### src/rtl/ibex_instr_fifo.sv
// ibex_instr_fifo: fetch FIFO that realigns bus words into compressed/32-bit instructions
module ibex_instr_fifo #(
    parameter int unsigned NUM_REQS = 2,
    parameter bit          RV32C    = 1'b1
) (
    input  logic                                  clk_i,
    input  logic                                  rst_ni,
    input  logic                                  clear_i,
    input  logic                                  in_valid_i,
    output logic                                  in_ready_o,
    input  logic [31:0]                           in_addr_i,
    input  logic [31:0]                           in_rdata_i,
    input  logic                                  in_err_i,
    output logic [NUM_REQS-1:0]                   busy_o,
    output logic [$clog2(NUM_REQS+2)-1:0]         count_o,
    output logic                                  out_valid_o,
    input  logic                                  out_ready_i,
    output logic [31:0]                           out_addr_o,
    output logic [31:0]                           out_rdata_o,
    output logic                                  out_err_o,
    output logic                                  out_err_plus2_o
);
    localparam int unsigned DEPTH = NUM_REQS + 1;
    localparam int unsigned CW    = $clog2(DEPTH + 1);
    logic [DEPTH-1:0] valid_q, valid_d, err_q, err_d, vs, wr_en;
    logic [31:0]      rdata_q [DEPTH];
    logic [31:0]      rdata_d [DEPTH];
    logic [31:1]      addr_q;
    logic [31:0]      w0;
    logic [15:0]      w1;
    logic             e0, e1, v0, v1, unaligned, comp, big, pop, push;
    logic             unused_addr;
    assign unused_addr = in_addr_i[0];
    // Word 0 / word 1 come from storage, or straight from the bus when not yet stored
    always_comb begin
        w0        = valid_q[0] ? rdata_q[0] : in_rdata_i;
        e0        = valid_q[0] ? err_q[0] : in_err_i;
        w1        = valid_q[1] ? rdata_q[1][15:0] : in_rdata_i[15:0];
        e1        = valid_q[1] ? err_q[1] : in_err_i;
        v0        = valid_q[0] | in_valid_i;
        v1        = valid_q[1] | (valid_q[0] & in_valid_i);
        unaligned = RV32C & addr_q[1];
        comp      = RV32C & (unaligned ? (w0[17:16] != 2'b11) : (w0[1:0] != 2'b11));
        big       = unaligned & ~comp;
        out_valid_o     = v0 & (~big | v1 | e0);
        out_rdata_o     = unaligned ? {w1, w0[31:16]} : w0;
        out_err_o       = out_valid_o & (e0 | (big & e1));
        out_err_plus2_o = out_valid_o & big & e1 & ~e0;
        out_addr_o      = {addr_q, 1'b0};
        pop             = out_valid_o & out_ready_i & (unaligned | ~comp);
    end
    // Shift on pop, then write the incoming word into the lowest free slot
    always_comb begin
        push  = in_valid_i & ~(pop & ~valid_q[0]);
        vs    = pop ? valid_q >> 1 : valid_q;
        err_d = pop ? err_q >> 1 : err_q;
        for (int i = 0; i < DEPTH; i++) rdata_d[i] = rdata_q[i];
        if (pop)
            for (int i = 0; i < DEPTH - 1; i++) rdata_d[i] = rdata_q[i+1];
        wr_en   = push ? (~vs & (vs + 1'b1)) : '0;
        valid_d = vs | wr_en;
        for (int i = 0; i < DEPTH; i++) begin
            if (wr_en[i]) begin
                rdata_d[i] = in_rdata_i;
                err_d[i]   = in_err_i;
            end
        end
    end
    // Occupancy and request-slot status
    always_comb begin
        count_o = '0;
        for (int i = 0; i < DEPTH; i++) count_o = count_o + CW'(valid_q[i]);
        busy_o     = valid_q[DEPTH-1:DEPTH-NUM_REQS];
        in_ready_o = ~valid_q[DEPTH-NUM_REQS];
    end
    // Storage and instruction address; clear flushes and reloads the address
    always_ff @(posedge clk_i or negedge rst_ni) begin
        if (!rst_ni) begin
            valid_q <= '0;
            err_q   <= '0;
            rdata_q <= '{default: '0};
            addr_q  <= '0;
        end else if (clear_i) begin
            valid_q <= '0;
            addr_q  <= {in_addr_i[31:2], in_addr_i[1] & RV32C};
        end else begin
            valid_q <= valid_d;
            err_q   <= err_d;
            rdata_q <= rdata_d;
            if (out_valid_o & out_ready_i) addr_q <= addr_q + (comp ? 31'd1 : 31'd2);
        end
    end
    // Pushing into a full FIFO without a same-cycle pop loses data
    assert property (@(posedge clk_i) disable iff (!rst_ni)
        !(in_valid_i && !clear_i && (&valid_q) && !pop));
endmodule

### config.mk
export PLATFORM = ihp-sg13g2
export DESIGN_NAME = ibex_instr_fifo
export DESIGN_NICKNAME = d
export VERILOG_FILES = /design/src/rtl/ibex_instr_fifo.sv
export SDC_FILE = /design/constraint.sdc
export NUM_CORES = 1
export LEC_CHECK = 0
export BUFFER_PORTS_ARGS = -buffer_cell sg13g2_buf_2
export CAP_MARGIN = 20
export CORE_AREA = 18 18 169 172
export CTS_BUF_LIST = sg13g2_buf_16
export CTS_CLUSTER_DIAMETER = 60
export DETAILED_ROUTE_END_ITERATION = 7
export DIE_AREA = 0 0 187 190
export PLACE_DENSITY = 0.93
export SLEW_MARGIN = 5
export SYNTH_ARGS = -nofsm -noshare
export SYNTH_HDL_FRONTEND = slang
export SYNTH_SLANG_ARGS = --single-unit
### constraint.sdc
create_clock -name clk_i -period 4.2 [get_ports clk_i]
set_input_delay 0.42 -clock clk_i [delete_from_list [all_inputs] [get_ports clk_i]]
set_output_delay 0.42 -clock clk_i [all_outputs]
set_load 0.1 [all_outputs]
# Word-level counts from Yosys, hierarchy flattened
# Index checks and enable logic that the tools add are counted.
[op_classes]
n_addsub = 4
eq_ne = 2
muxes = 19
bitwise_logic = 28
reduce_logical = 8
[op_table]
columns = ["operator", "count"]
rows = [
  ["two-way mux 32 bit", 4],
  ["two-way mux 64 bit", 1],
  ["two-way mux 31 bit", 2],
  ["adder 31 x 2 -> 31 bit", 1],
  ["two-way mux 16 bit", 1],
  ["AND 1 bit", 12],
  ["two-way mux 3 bit", 4],
  ["AND reduction 2 bit", 4],
  ["nonzero test 2 bit", 4],
  ["NOT 1 bit", 7],
  ["two-way mux 1 bit", 6],
  ["bitwise OR 1 bit", 6],
  ["!= test 2 bit, second input constant", 2],
  ["adder 3 x 1 -> 3 bit, second input constant", 1],
  ["AND 3 bit", 1],
  ["NOT 3 bit", 1],
  ["bitwise OR 3 bit", 1],
  ["adder 1 x 1 -> 2 bit", 1],
  ["adder 2 x 1 -> 2 bit", 1],
  ["two-way mux 2 bit", 1],
]
[totals]
reg_bits = 133
inputBits = 70
output_inout_bits = 72

# Depth between registers and ports, before layout
# Gate-level depths: netlist (run 1).
[logic_depth]
word_depth = 17
ltp_mapped = 12
depth_no_buf = 6

# Worst setup path before layout (run 1)
# Ideal clock, no wire load.
[synth_timing]
kind = "reg-to-output"
start = "reg addr_q[1] (netlist bit)"
end = "out out_err_plus2_o"
arrival_time_ns = 1.805
setup_slack_ns = 1.975
path_stages_with_launch = 8
n_path_buf = 2
path_cell_list = "dfrbpq_1 -> buf_8 -> inv_2 -> a21o_1 -> buf_4 -> or4_1 -> a21o_1 -> and3_1"
[synth_between]
elab_chain_cells = 10
[synth_rtl]
columns = ["element", "line_no", "rtl"]
rows = [
  ["start, declared", "28", "logic [31:1] addr_q;"],
  ["start signal, assigned", "85", "addr_q <= {in_addr_i[31:2], in_addr_i[1] & RV32C};"],
  ["start signal, assigned", "90", "if (out_valid_o & out_ready_i) addr_q <= addr_q + (comp ? 31'd1 : 31'd2);"],
  ["two-way mux 1 bit", "43", "comp = RV32C & (unaligned ? (w0[17:16] != 2'b11) : (w0[1:0] != 2'b11));"],
  ["NOT 1 bit", "44", "big = unaligned & ~comp;"],
  ["AND 1 bit (*)", "44", ""],
  ["NOT 1 bit (*)", "45", "out_valid_o = v0 & (~big | v1 | e0);"],
  ["bitwise OR 1 bit (*) (2 in a row)", "45", ""],
  ["AND 1 bit (*)", "45", ""],
  ["via out_valid_o", "16", "output logic out_valid_o,"],
  ["AND 1 bit (*) (3 in a row)", "48", "out_err_plus2_o = out_valid_o & big & e1 & ~e0;"],
  ["end, declared", "21", "output logic out_err_plus2_o"],
]
# Mark *: on every way through the listed nets, which the timed path passes. The rest lies on a longest branch.

# Worst setup path after layout (run 1)
[layout_timing]
start = "reg valid_q[1]"
end = "out out_rdata_o[22]"
[layout_between]
elab_chain_cells = 2
[layout_rtl]
columns = ["element", "line_no", "rtl"]
rows = [
  ["start, declared", "25", "logic [DEPTH-1:0] valid_q, valid_d, err_q, err_d, vs, wr_en;"],
  ["start signal, assigned", "87", "valid_q <= valid_d;"],
  ["two-way mux 16 bit", "38", "w1 = valid_q[1] ? rdata_q[1][15:0] : in_rdata_i[15:0];"],
  ["two-way mux 32 bit", "46", "out_rdata_o = unaligned ? {w1, w0[31:16]} : w0;"],
  ["end, declared", "19", "output logic [31:0] out_rdata_o,"],
]
# No other way between the ends.

==> key figures, run 1 <==
Detailed routing
  – DR pass1 iterations: 4
  – WL Metal2: around 17000 µm
  – Final ANT Viol Nets: 0
  – # DRC: 0
  – Routed wire length: 31820 µm
  – Wire length per cell: between 20 and 30 µm
  – DR vias/cell: 6.693
  – Starting DRC count in detailed routing: 639
  – Routed vias: 7175
  – Wire length on Metal3: 12670 µm
  – Metal4 WL post-DR: 2293 µm

GRT
  – Grt ovf: 0
  – Vias in the first global route: slightly above 7000
  – First-pass GRT wire length: 50110 µm
  – Gr usage total: about an eighth
  – Initial antenna violation count: 0
  – Pin count of the biggest net entering global routing: 17

Clocking
  – TritonCTS buffer count: a little under 50
  – Post-CTS Resized: 0
  – Post-CTS Setup Repair Bufs: 0
  – TritonCTS clock tree: done
  – Hold_buf cts: 0
  – CTS HTree Levels: 5
  – Maximum root-to-sink buffer count: 3
  – CTS root buf: buf_16
  – Clock-pin slew on the worst setup and hold paths: about 0.020 ns
  – Clock latency on the worst-skew pair: around 0.28 ns
  – Clock sink count: ~130

Yosys
  – Synth Net Count: 918
  – Largest cells by area after synthesis: dfrbpq_1 (48%), nand2_1 (5.5%), mux2_1 (4.8%), o21ai_1 (4.7%), inv_1 (4.6%)
  – Yosys cell types: 35
  – Post-synth top area share: between 40% and 50%
  – Synth Instances: between 800 and 900
  – Yosys warning count: 1
  – Most frequently used flop master after synthesis: dfrbpq_1
  – Mapped cell area: approximately 14000 µm²
  – Post-synth top area cell: dfrbpq_1
  – Sequential area share after synthesis: between 40% and 50%
  – Synthesized area per cell: 16.09 µm²
  – Register bit count reported by yosys: 133

Power and ir drop
  – Peak supply drop: roughly 3.7 mV
  – LEAKAGE: 510.8 nW
  – P per Cell Area: roughly 340 nW/µm²
  – Total power draw: around 0.006 W

Die
  – Tap cells: 0
  – Area of the core: roughly 23000 µm²
  – Initial core utilization: between 50% and 60%
  – Die area: between 30000 and 40000 µm²
  – Row count: 40
  – I/O Pins: 142
  – Die width: ~190 µm
  – Vert. Die Dim: ~190 µm

Worst setup path
  – CP startpoint kind: flop
  – CP max FO: 8
  – Worst path cell trace: buf_1 > buf_1 > buf_1 > buf_1 > buf_1 > buf_1 > nand2b_1 > o21ai_1 > a21oi_1 > buf_2
  – Crit-path slowest cell: buf_1
  – Setup Crit Path Kind: flop to output port
  – Crit. Startpoint: valid_q[1]$_DFF_PN0_
  – Buf/Inv on CP: 7
  – Cell family with most CP delay: buffers and inverters
  – CP Capture Type: output port
  – Worst EP arrival: 2.10 ns
  – Most used cell, CP: buf_1
  – Critical Path RT: approximately 3.8 ns
  – RR Startpoint: valid_q[0]$_DFF_PN0_
  – Max incr delay on CP: roughly 0.25 ns

Timing
  – Slew @ Worst Pin: about 0.47 ns
  – RSZ-0062 raised after global routing: false
  – Period utilisation layout: between 50 and 60%
  – Setup TNS: 0 ns
  – Max-fanout violation count: 1
  – Rel. slew slack: 81.27%
  – Final hold vios: 0
  – # setup viols final: 0
  – Max Clk Rate: about 400 MHz
  – Crit path time final: between 2 and 3 ns
  – Clock skew: between 0.009 and 0.01 ns
  – Max Slew Vio Count: 0
  – Final worst slack: 1.685 ns

Flow run
  – Max_cap viols: 0

Cells and area
  – Ant diodes: 0
  – Share of cells above drive strength 1: 18.19%
  – Fin nets: 1139
  – Commonest non-fill, non-tap cell in the layout: buf_2
  – Fin cells: 1072
  – Syn-to-layout area delta: 25.94%
  – Commonest non-fill, non-tap cells in the layout: buf_2 (139), dfrbpq_1 (133), inv_1 (121)
  – Post-layout instance area: ~17000 µm²

Placed design
  – DP Worst Slack: approximately 1.8 ns
  – Dpl cell area: 14930 µm²
  – Gp weighted congestion: 0.5284
  – IO Port Bufs: around 140
  – Inst Count DP: 1018
  – DP HPWL: between 20000 and 25000 µm

Hold path
  – Hold path startpoint: rdata_q[58]$_DFFE_PN0P_
  – Hold crit path type: flop to flop

Status
  – Status: finished with violations
  – Failing checks: fanout limit
## flip-flops by register name, indices dropped and copies added, names as in the netlist
signal,count
addr_q,31
valid_q,3
err_q,3
rdata_q,96
## worst paths after layout
kind,cells past startpoint,to,slack [ns]
min in group asynchronous,1,rdata_q[52]$_DFFE_PN0P_,0.39
max reg2reg,11,rdata_q[56]$_DFFE_PN0P_,1.69
max,10,out_rdata_o[22],1.68
min,2,rdata_q[90]$_DFFE_PN0P_,0.29
min reg2reg,2,rdata_q[90]$_DFFE_PN0P_,0.29
max in group asynchronous,5,addr_q[3]$_DFFE_PN0P_,2.84
## Yosys cell counts (3+ instances only)
cell type,n
nand2b_1,17
buf_1,44
xnor2_1,32
nand4_1,8
a221oi_1,34
nor4_1,20
a21o_1,3
dfrbpq_1,133
nor2_1,57
mux4_1,14
and2_1,4
nor3_1,11
inv_1,116
and4_1,3
o21ai_1,71
mux2_1,36
nand3_1,11
buf_4,3
buf_8,9
a22oi_1,33
a21oi_1,56
buf_2,15
nand2_1,103
## layout make-up
class	instances	area, µm²
Clock buffer	49	2223
Clock inverter	5	27.22
Fill cell	879	5605
Inverter	117	638.7
Multi-Input combinational cell	526	5772
Sequential cell	133	6516
Tie cell	1	7.258
Timing Repair Buffer	241	2001
## worst register-to-register path, stage by stage (launching register included)
cell and delay, ns:
dfrbpq_1 0.17, buf_1 0.17, buf_1 0.24, nand3_1 0.11, a21o_1 0.18, o21ai_1 0.28, buf_1 0.20, nor2_2 0.06
nor4_2 0.37, buf_1 0.25, buf_1 0.20, a221oi_1 0.15
## layer usage
layer / global-route usage, % / share of wire [%]
Metal5: 0 / 0.063
Metal4: 0.8490 / 7.2
Metal3: 17.05 / 40
Metal2: 31.81 / 53
## power by group
part,total [W],internal [W],switching [W]
registers,0.00243,0.00224,0.000183
logic,0.00122,0.000376,0.000843
clock network,0.00226,0.00169,0.000568
total,0.00590,0.00431,0.00159
## kinds of logic (layout without fill, tap and decap cells)
kind of cell    Yosys count  after routing  share of synthesized area [%]
simple gates            244            244                          14.87
compound gates          199            199                          15.18
buf+inv                 188            412                          9.895
flops                   133            133                          47.76
mux                      51             51                          8.844
xor+xnor                 32             32                          3.405
other cells               1              1                        0.05320
## stage by stage
stage	hold slack (ns)	utilization, %
final	0.2928	75.41
after global routing	0.2912	75.41
after CTS	0.2867	75.41
after detailed placement	0.2806	65.53
after global placement	0.2786	65.53
after floorplan	0.2674	-
Note: power is estimated with default switching activity, not from simulation.
==> run 2, diff against run 1 <==
--- a/config.mk
+++ b/config.mk
@@ -7,12 +7,12 @@
 export LEC_CHECK = 0
 export BUFFER_PORTS_ARGS = -buffer_cell sg13g2_buf_2
 export CAP_MARGIN = 20
-export CORE_AREA = 18 18 169 172
+export CORE_AREA = 18 18 174 177
 export CTS_BUF_LIST = sg13g2_buf_16
 export CTS_CLUSTER_DIAMETER = 60
 export DETAILED_ROUTE_END_ITERATION = 7
-export DIE_AREA = 0 0 187 190
-export PLACE_DENSITY = 0.93
+export DIE_AREA = 0 0 192 195
+export PLACE_DENSITY = 0.89
 export SLEW_MARGIN = 5
 export SYNTH_ARGS = -nofsm -noshare
 export SYNTH_HDL_FRONTEND = slang
==> constraint.sdc (replaced) <==
create_clock -name clk_i -period 2.6 [get_ports clk_i]
set_input_delay 0.26 -clock clk_i [delete_from_list [all_inputs] [get_ports clk_i]]
set_output_delay 0.26 -clock clk_i [all_outputs]
set_load 0.1 [all_outputs]
==> run 2 against run 1 <==
- the flow still finishes with violations (fanout limit)
- wire length decreased by 4.0%
- sequential power rose by 61%
- sequential share of layout area shrank 0.092 points
- via count down 2.9%
- sequential cell count is the same
- design area rose by 0.24%
- global-route usage decreased by 1.3 points
- critical path type is now flop to flop
- critical endpoint is now rdata_q[41]$_DFFE_PN0P_
==> key figures, run 2 (same netlist as run 1, synthesis figures left out) <==
Clocking
  – Maximum root-to-sink buffer count: 3 (unchanged)
  – Clock latency on the worst-skew pair: 0.30 ns (+0.02 ns)
  – Clock sink count: 133 (unchanged)
  – Post-CTS Resized: 0 (unchanged)
  – Post-CTS Setup Repair Bufs: 0 (unchanged)
  – Hold_buf cts: 0 (unchanged)
  – CTS root buf: buf_16
  – CTS HTree Levels: 5 (unchanged)
  – TritonCTS buffer count: 49 (unchanged)
  – Clock-pin slew on the worst setup and hold paths: 0.02 ns (about the same)
  – TritonCTS clock tree: done

Worst setup path
  – CP startpoint kind: flop
  – Critical Path RT: 2.72 ns (-1.06 ns)
  – CP max FO: 8 (unchanged)
  – Worst path cell trace: buf_1 > nor2_1 > a221oi_1 > o21ai_1 > buf_1 > a21oi_2 > buf_1 > buf_1 > nor2_1 > a221oi_1
  – Max incr delay on CP: 0.29 ns (+0.04 ns)
  – Crit-path slowest cell: o21ai_1
  – Worst EP arrival: 2.51 ns (+0.41 ns)
  – Cell family with most CP delay: compound AO/OA/AOI/OAI gates
  – Setup Crit Path Kind: flop to flop
  – R2R Setup Slk: 0.21 ns (-1.48 ns)
  – Most used cell, CP: buf_1
  – CP Capture Type: flop
  – Buf/Inv on CP: 4 (-3)

Die
  – Vert. Die Dim: 195 µm (+2.6%)
  – Tap cells: 0 (unchanged)
  – Row count: 41 (+2.5%)
  – I/O Pins: 142 (unchanged)
  – Die width: 192 µm (+2.7%)
  – Die area: 37440 µm² (+5.4%)
  – Initial core utilization: 56.61% (-3.3 points)
  – Area of the core: 24100 µm² (+5.8%)

Detailed routing
  – Final ANT Viol Nets: 0 (unchanged)
  – # DRC: 0 (unchanged)
  – Wire length on Metal3: 12350 µm (-2.5%)
  – DR pass1 iterations: 4 (unchanged)
  – WL Metal2: 16770 µm (-0.40%)
  – DR vias/cell: 6.473 (-3.3%)
  – Routed vias: 6965 (-2.9%)
  – Starting DRC count in detailed routing: 545 (-15%)
  – Routed wire length: 30560 µm (-4.0%)
  – Metal4 WL post-DR: 1434 µm (-37%)
  – Wire length per cell: 28.40 µm (-4.3%)

Power and ir drop
  – Peak supply drop: 6.800 mV (+82%)
  – LEAKAGE: 579.8 nW (+13%)
  – P per Cell Area: 551.1 nW/µm² (+60%)

Placed design
  – Gp weighted congestion: 0.5160 (-2.3%)
  – DP HPWL: 22600 µm (+0.72%)
  – IO Port Bufs: 139 (unchanged)
  – Dpl cell area: 14980 µm² (+0.28%)
  – DP Worst Slack: 0.3057 ns (-1.464 ns)

Cells and area
  – Share of cells above drive strength 1: 18.77% (+0.58 points)
  – Commonest non-fill, non-tap cells in the layout: buf_2 (146), dfrbpq_1 (133), inv_1 (121)
  – Post-layout instance area: 17230 µm² (+0.24%)
  – Fin nets: 1143 (+0.35%)
  – Register area: 6516 µm² (unchanged)
  – Top Registers: rdata_q (96), addr_q (31)
  – Max reg flops: 96 (unchanged)
  – Multi-input logic area: 5772 µm² (unchanged)
  – Largest Register: rdata_q
  – FILL cells: 1038 (+18%)
  – Commonest non-fill, non-tap cell in the layout: buf_2
  – Syn-to-layout area delta: 26.25%
  – Ant diodes: 0 (unchanged)

Timing
  – Max Slew Vio Count: 0 (unchanged)
  – Max-fanout violation count: 1 (unchanged)
  – Setup TNS: 0 ns (unchanged)
  – RSZ-0062 raised after global routing: false
  – Period utilisation layout: about nine tenths
  – Max Clk Rate: between 400 and 500 MHz
  – Final worst slack: 0.2099 ns (-1.475 ns)
  – # setup viols final: 0 (unchanged)
  – Clock skew: 0.02584 ns (+0.01619 ns)
  – Rel. slew slack: 82.86% (+1.6 points)
  – Final hold vios: 0 (unchanged)
  – Slew @ Worst Pin: 0.4299 ns (-0.03987 ns)
  – Crit path time final: ~2.4 ns

GRT
  – Grt ovf: 0 (unchanged)
  – Gr usage total: 10.80% (-1.3 points)
  – Vias in the first global route: 6961 (-2.2%)
  – Initial antenna violation count: 0 (unchanged)
  – Pin count of the biggest net entering global routing: 17 (unchanged)
  – First-pass GRT wire length: 47800 µm (-4.6%)

Status
  – Status: finished with violations
  – Failing checks: fanout limit

Hold path
  – Hold crit path type: input port to flop

Flow run
  – Max_cap viols: 0 (unchanged)
run 2: cell count changes in the layout (fill, tap and decap cells not counted), sizes merged:
cell and change:
buf +4
run 2: power breakdown:
group | internal [W] | switching, W | total [W]
Combinational | 0.000610 | 0.00132 | 0.00193
Sequential | 0.00363 | 0.000292 | 0.00392
Clock | 0.00273 | 0.000918 | 0.00365
run 2: metal layers:
metal,share of wire (%),vias to the layer above,GRT usage [%]
Metal5,0.016,-,0
Metal4,4.7,2,0.4418
Metal1,-,3457,-
Metal2,55,3214,28.47
Metal3,40,292,15.61
run 2: worst paths after layout:
kind,depth (start not counted),from,endpoint
max in group asynchronous,4,rst_ni,rdata_q[24]$_DFFE_PN0P_
hold / removal,3,in_addr_i[1],addr_q[1]$_DFFE_PN0P_
min in group asynchronous,1,rst_ni,rdata_q[82]$_DFFE_PN0P_
hold reg to reg,2,rdata_q[28]$_DFFE_PN0P_,rdata_q[60]$_DFFE_PN0P_
setup reg to reg,10,valid_q[0]$_DFF_PN0_,rdata_q[41]$_DFFE_PN0P_
setup / recovery,10,valid_q[0]$_DFF_PN0_,rdata_q[41]$_DFFE_PN0P_
run 2: stage by stage:
stage | util [%] | hold slack, ns | total power [W] | cells
floorplan | - | 0.2674 | 0.005318 | 848
global placement | 62.13 | 0.2774 | 0.005720 | 1022
detailed placement | 62.13 | 0.2825 | 0.005815 | 1022
CTS | 71.47 | 0.1193 | 0.009491 | 1076
global route | 71.47 | 0.08532 | 0.009799 | 1076
finish | 71.47 | 0.1281 | 0.009494 | 1076
run 2: worst min-delay path, cell delays in order:
cell	delay, ns
buf_2	0.06
nand2_1	0.04
o21ai_1	0.04
run 2: final cells by class:
type                       instances  share of cell area (%)
clock buffer                      49                   12.90
clock inverter                     5                  0.1580
inverter                         117                   3.708
multi-input combinational        526                   33.51
sequential                       133                   37.82
tie                                1                 0.04213
timing repair buffer             245                   11.86
==> run 3, diff against run 2 <==
--- a/config.mk
+++ b/config.mk
@@ -12,6 +12,7 @@
 export CTS_CLUSTER_DIAMETER = 60
 export DETAILED_ROUTE_END_ITERATION = 7
 export DIE_AREA = 0 0 192 195
+export GPL_TIMING_DRIVEN = 0
 export PLACE_DENSITY = 0.89
 export SLEW_MARGIN = 5
 export SYNTH_ARGS = -nofsm -noshare
==> run 3 against run 2 <==
- the run still ends with fanout limit unresolved
- hold slack improved by 0.010 ns
- design area rose by 2.8%
- final cell count rose by 3.9%
- critical path depth rose by 5
- register-to-register slack improved by 0.05 ns
- clock power barely moved
- first-iteration DRC count rose by 66%
- sequential cell count did not move
- largest power group unchanged
==> key figures, run 3 (same netlist as run 1, synthesis figures left out) <==
Timing
  – RSZ-0062 raised after global routing: false
  – Slew @ Worst Pin: 0.5002 ns (+0.07033 ns)
  – Setup TNS: 0 ns (unchanged)
  – Max Clk Rate: 426.5 MHz (+1.9%)
  – Max Slew Vio Count: 0 (unchanged)
  – Max-fanout violation count: 1 (unchanged)
  – Clock skew: 0.008102 ns (-0.01774 ns)
  – # setup viols final: 0 (unchanged)
  – Rel. slew slack: 80.05% (-2.8 points)
  – Crit path time final: 2.345 ns (-0.04549 ns)
  – Period utilisation layout: 90.18% (-1.7 points)
  – Final hold vios: 0 (unchanged)

Worst setup path
  – R2R Setup Slk: 0.26 ns (+0.05 ns)
  – Critical Path RT: 2.75 ns (+0.03 ns)
  – CP Capture Type: flop
  – Worst path cell trace: buf_8 > buf_1 > inv_2 > a21o_1 > buf_4 > o21ai_1 > buf_4 > buf_8 > buf_1 > a21o_1 > buf_2 > buf_2 > buf_1 > a21oi_1 > a22oi_1
  – Worst EP arrival: 2.49 ns (-0.02 ns)
  – Register-to-Register Path Depth: 15 (+5)
  – CP max FO: 8 (unchanged)
  – Critical Path End: rdata_q[64]$_DFFE_PN0P_
  – Most used cell, CP: buf_1
  – R2r endpoint: rdata_q[64]$_DFFE_PN0P_
  – RR Startpoint: addr_q[1]$_DFFE_PN0P_
  – Number of cells on the critical path: 15 (+5)
  – Setup Crit Path Kind: flop to flop
  – Buf/Inv on CP: 10 (+6)
  – Crit-path slowest cell: buf_1
  – Crit. Startpoint: addr_q[1]$_DFFE_PN0P_
  – Max incr delay on CP: 0.25 ns (-0.04 ns)
  – Cell family with most CP delay: buffers and inverters
  – CP startpoint kind: flop

Detailed routing
  – Final ANT Viol Nets: 0 (unchanged)
  – Wire length per cell: 35.65 µm (+26%)
  – Routed vias: 7941 (+14%)
  – DR vias/cell: 7.103 (+9.7%)
  – Routed wire length: 39860 µm (+30%)
  – # DRC: 0 (unchanged)
  – DR pass1 iterations: 5 (+1)
  – Starting DRC count in detailed routing: 905 (+66%)

Die
  – Vert. Die Dim: 195 µm (unchanged)
  – Initial core utilization: 56.61% (unchanged)
  – Tap cells: 0 (unchanged)
  – Area of the core: 24100 µm² (unchanged)
  – I/O Pins: 142 (unchanged)
  – Die width: 192 µm (unchanged)
  – Row count: 41 (unchanged)
  – Die area: 37440 µm² (unchanged)

Cells and area
  – FILL cells: 958 (-7.7%)
  – Share of cells above drive strength 1: 19.68% (+0.90 points)
  – Multi-input logic area: 5772 µm² (unchanged)
  – Register area: 6516 µm² (unchanged)
  – Commonest non-fill, non-tap cells in the layout: buf_2 (152), dfrbpq_1 (133), buf_1 (123)
  – Largest Register: rdata_q
  – Top Registers: rdata_q (96), addr_q (31)
  – Max reg flops: 96 (unchanged)
  – Commonest non-fill, non-tap cell in the layout: buf_2
  – Ant diodes: 0 (unchanged)
  – Fin nets: 1185 (+3.7%)
  – Syn-to-layout area delta: 29.80%
  – Final core utilization: 73.48% (+2.0 points)

Hold path
  – Hold crit path type: input port to flop
  – Hold Crit Depth: 3 (unchanged)

Flow run
  – Max_cap viols: 0 (unchanged)

Clocking
  – CTS root buf: buf_16
  – TritonCTS buffer count: 49 (unchanged)
  – Clock latency on the worst-skew pair: 0.29 ns (about the same)
  – Hold_buf cts: 0 (unchanged)
  – Post-CTS Resized: 0 (unchanged)
  – Maximum root-to-sink buffer count: 3 (unchanged)
  – Post-CTS Setup Repair Bufs: 0 (unchanged)
  – TritonCTS clock tree: done
  – Clock-pin slew on the worst setup and hold paths: 0.02 ns (about the same)
  – CTS HTree Levels: 5 (unchanged)
  – Clock sink count: 133 (unchanged)

GRT
  – Gr usage total: 14.02% (+3.2 points)
  – Vias in the first global route: 7698 (+11%)
  – Pin count of the biggest net entering global routing: 17 (unchanged)
  – Initial antenna violation count: 0 (unchanged)
  – First-pass GRT wire length: 59160 µm (+24%)
  – Grt ovf: 0 (unchanged)

Power and ir drop
  – Peak supply drop: 5.916 mV (-13%)
  – LEAKAGE: 570.2 nW (-1.7%)
  – Total power draw: 0.009707 W (+2.2%)
  – P per Cell Area: 548.1 nW/µm² (-0.55%)

Status
  – Status: finished with violations
  – Failing checks: fanout limit

Placed design
  – Gp weighted congestion: 0.5126 (-0.66%)
  – IO Port Bufs: 137 (-1.4%)
  – DP HPWL: 27680 µm (+22%)
==> run 3: routing by layer <==
metal / part of all wire (%) / track usage, % / routed length, µm
Metal2: 46 / 34.10 / 18250
Metal4: 10 / 1.825 / 4158
Metal3: 43 / 21.26 / 17050
Metal5: 0.99 / 0.2917 / 396
==> run 3: how the worst min path moves through the flow <==
stage / start / to / slack, ns
global route: in_addr_i[20] / addr_q[20]$_DFFE_PN0P_ / 0.11
finish: in_addr_i[1] / addr_q[1]$_DFFE_PN0P_ / 0.14
CTS: in_addr_i[16] / addr_q[16]$_DFFE_PN0P_ / 0.12
detailed placement: rdata_q[49]$_DFFE_PN0P_ / rdata_q[81]$_DFFE_PN0P_ / 0.28
floorplan: rdata_q[62]$_DFFE_PN0P_ / rdata_q[94]$_DFFE_PN0P_ / 0.27
global placement: rdata_q[50]$_DFFE_PN0P_ / rdata_q[82]$_DFFE_PN0P_ / 0.28
==> run 3: through the flow <==
step	cell area, µm²	worst slack (ns)	instances	hold slack [ns]
4_1_cts	17710	0.3202	1118	0.1185
6_report	17710	0.2553	1118	0.1386
3_3_place_gp	14890	0.4491	985	0.2773
5_1_grt	17710	0.1281	1118	0.1142
3_5_place_dp	15460	0.3656	1064	0.2823
2_1_floorplan	13640	0.5345	848	0.2674
==> run 3: worst register-to-register path, stage by stage, from the launching register on <==
cell and delay (ns):
dfrbpq_1 0.19, buf_8 0.08, buf_1 0.21, inv_2 0.07
a21o_1 0.11, buf_4 0.08, o21ai_1 0.10, buf_4 0.12
buf_8 0.07, buf_1 0.20, a21o_1 0.19, buf_2 0.13
buf_2 0.13, buf_1 0.26, a21oi_1 0.15, a22oi_1 0.11
==> run 3: final cells by class <==
type | count | area share [%]
multi-input combinational | 526 | 32.59
buffer | 71 | 4.016
clock inverter | 5 | 0.1537
sequential | 133 | 36.79
tie | 1 | 0.04098
clock buffer | 49 | 12.55
timing repair buffer | 216 | 10.26
inverter | 117 | 3.606
==> run 3: where the power goes <==
part | total [W] | internal, W | switching, W
clock | 0.00367 | 0.00273 | 0.000944
sequential | 0.00392 | 0.00363 | 0.000294
combinational | 0.00211 | 0.000651 | 0.00146
total | 0.00971 | 0.00701 | 0.00270
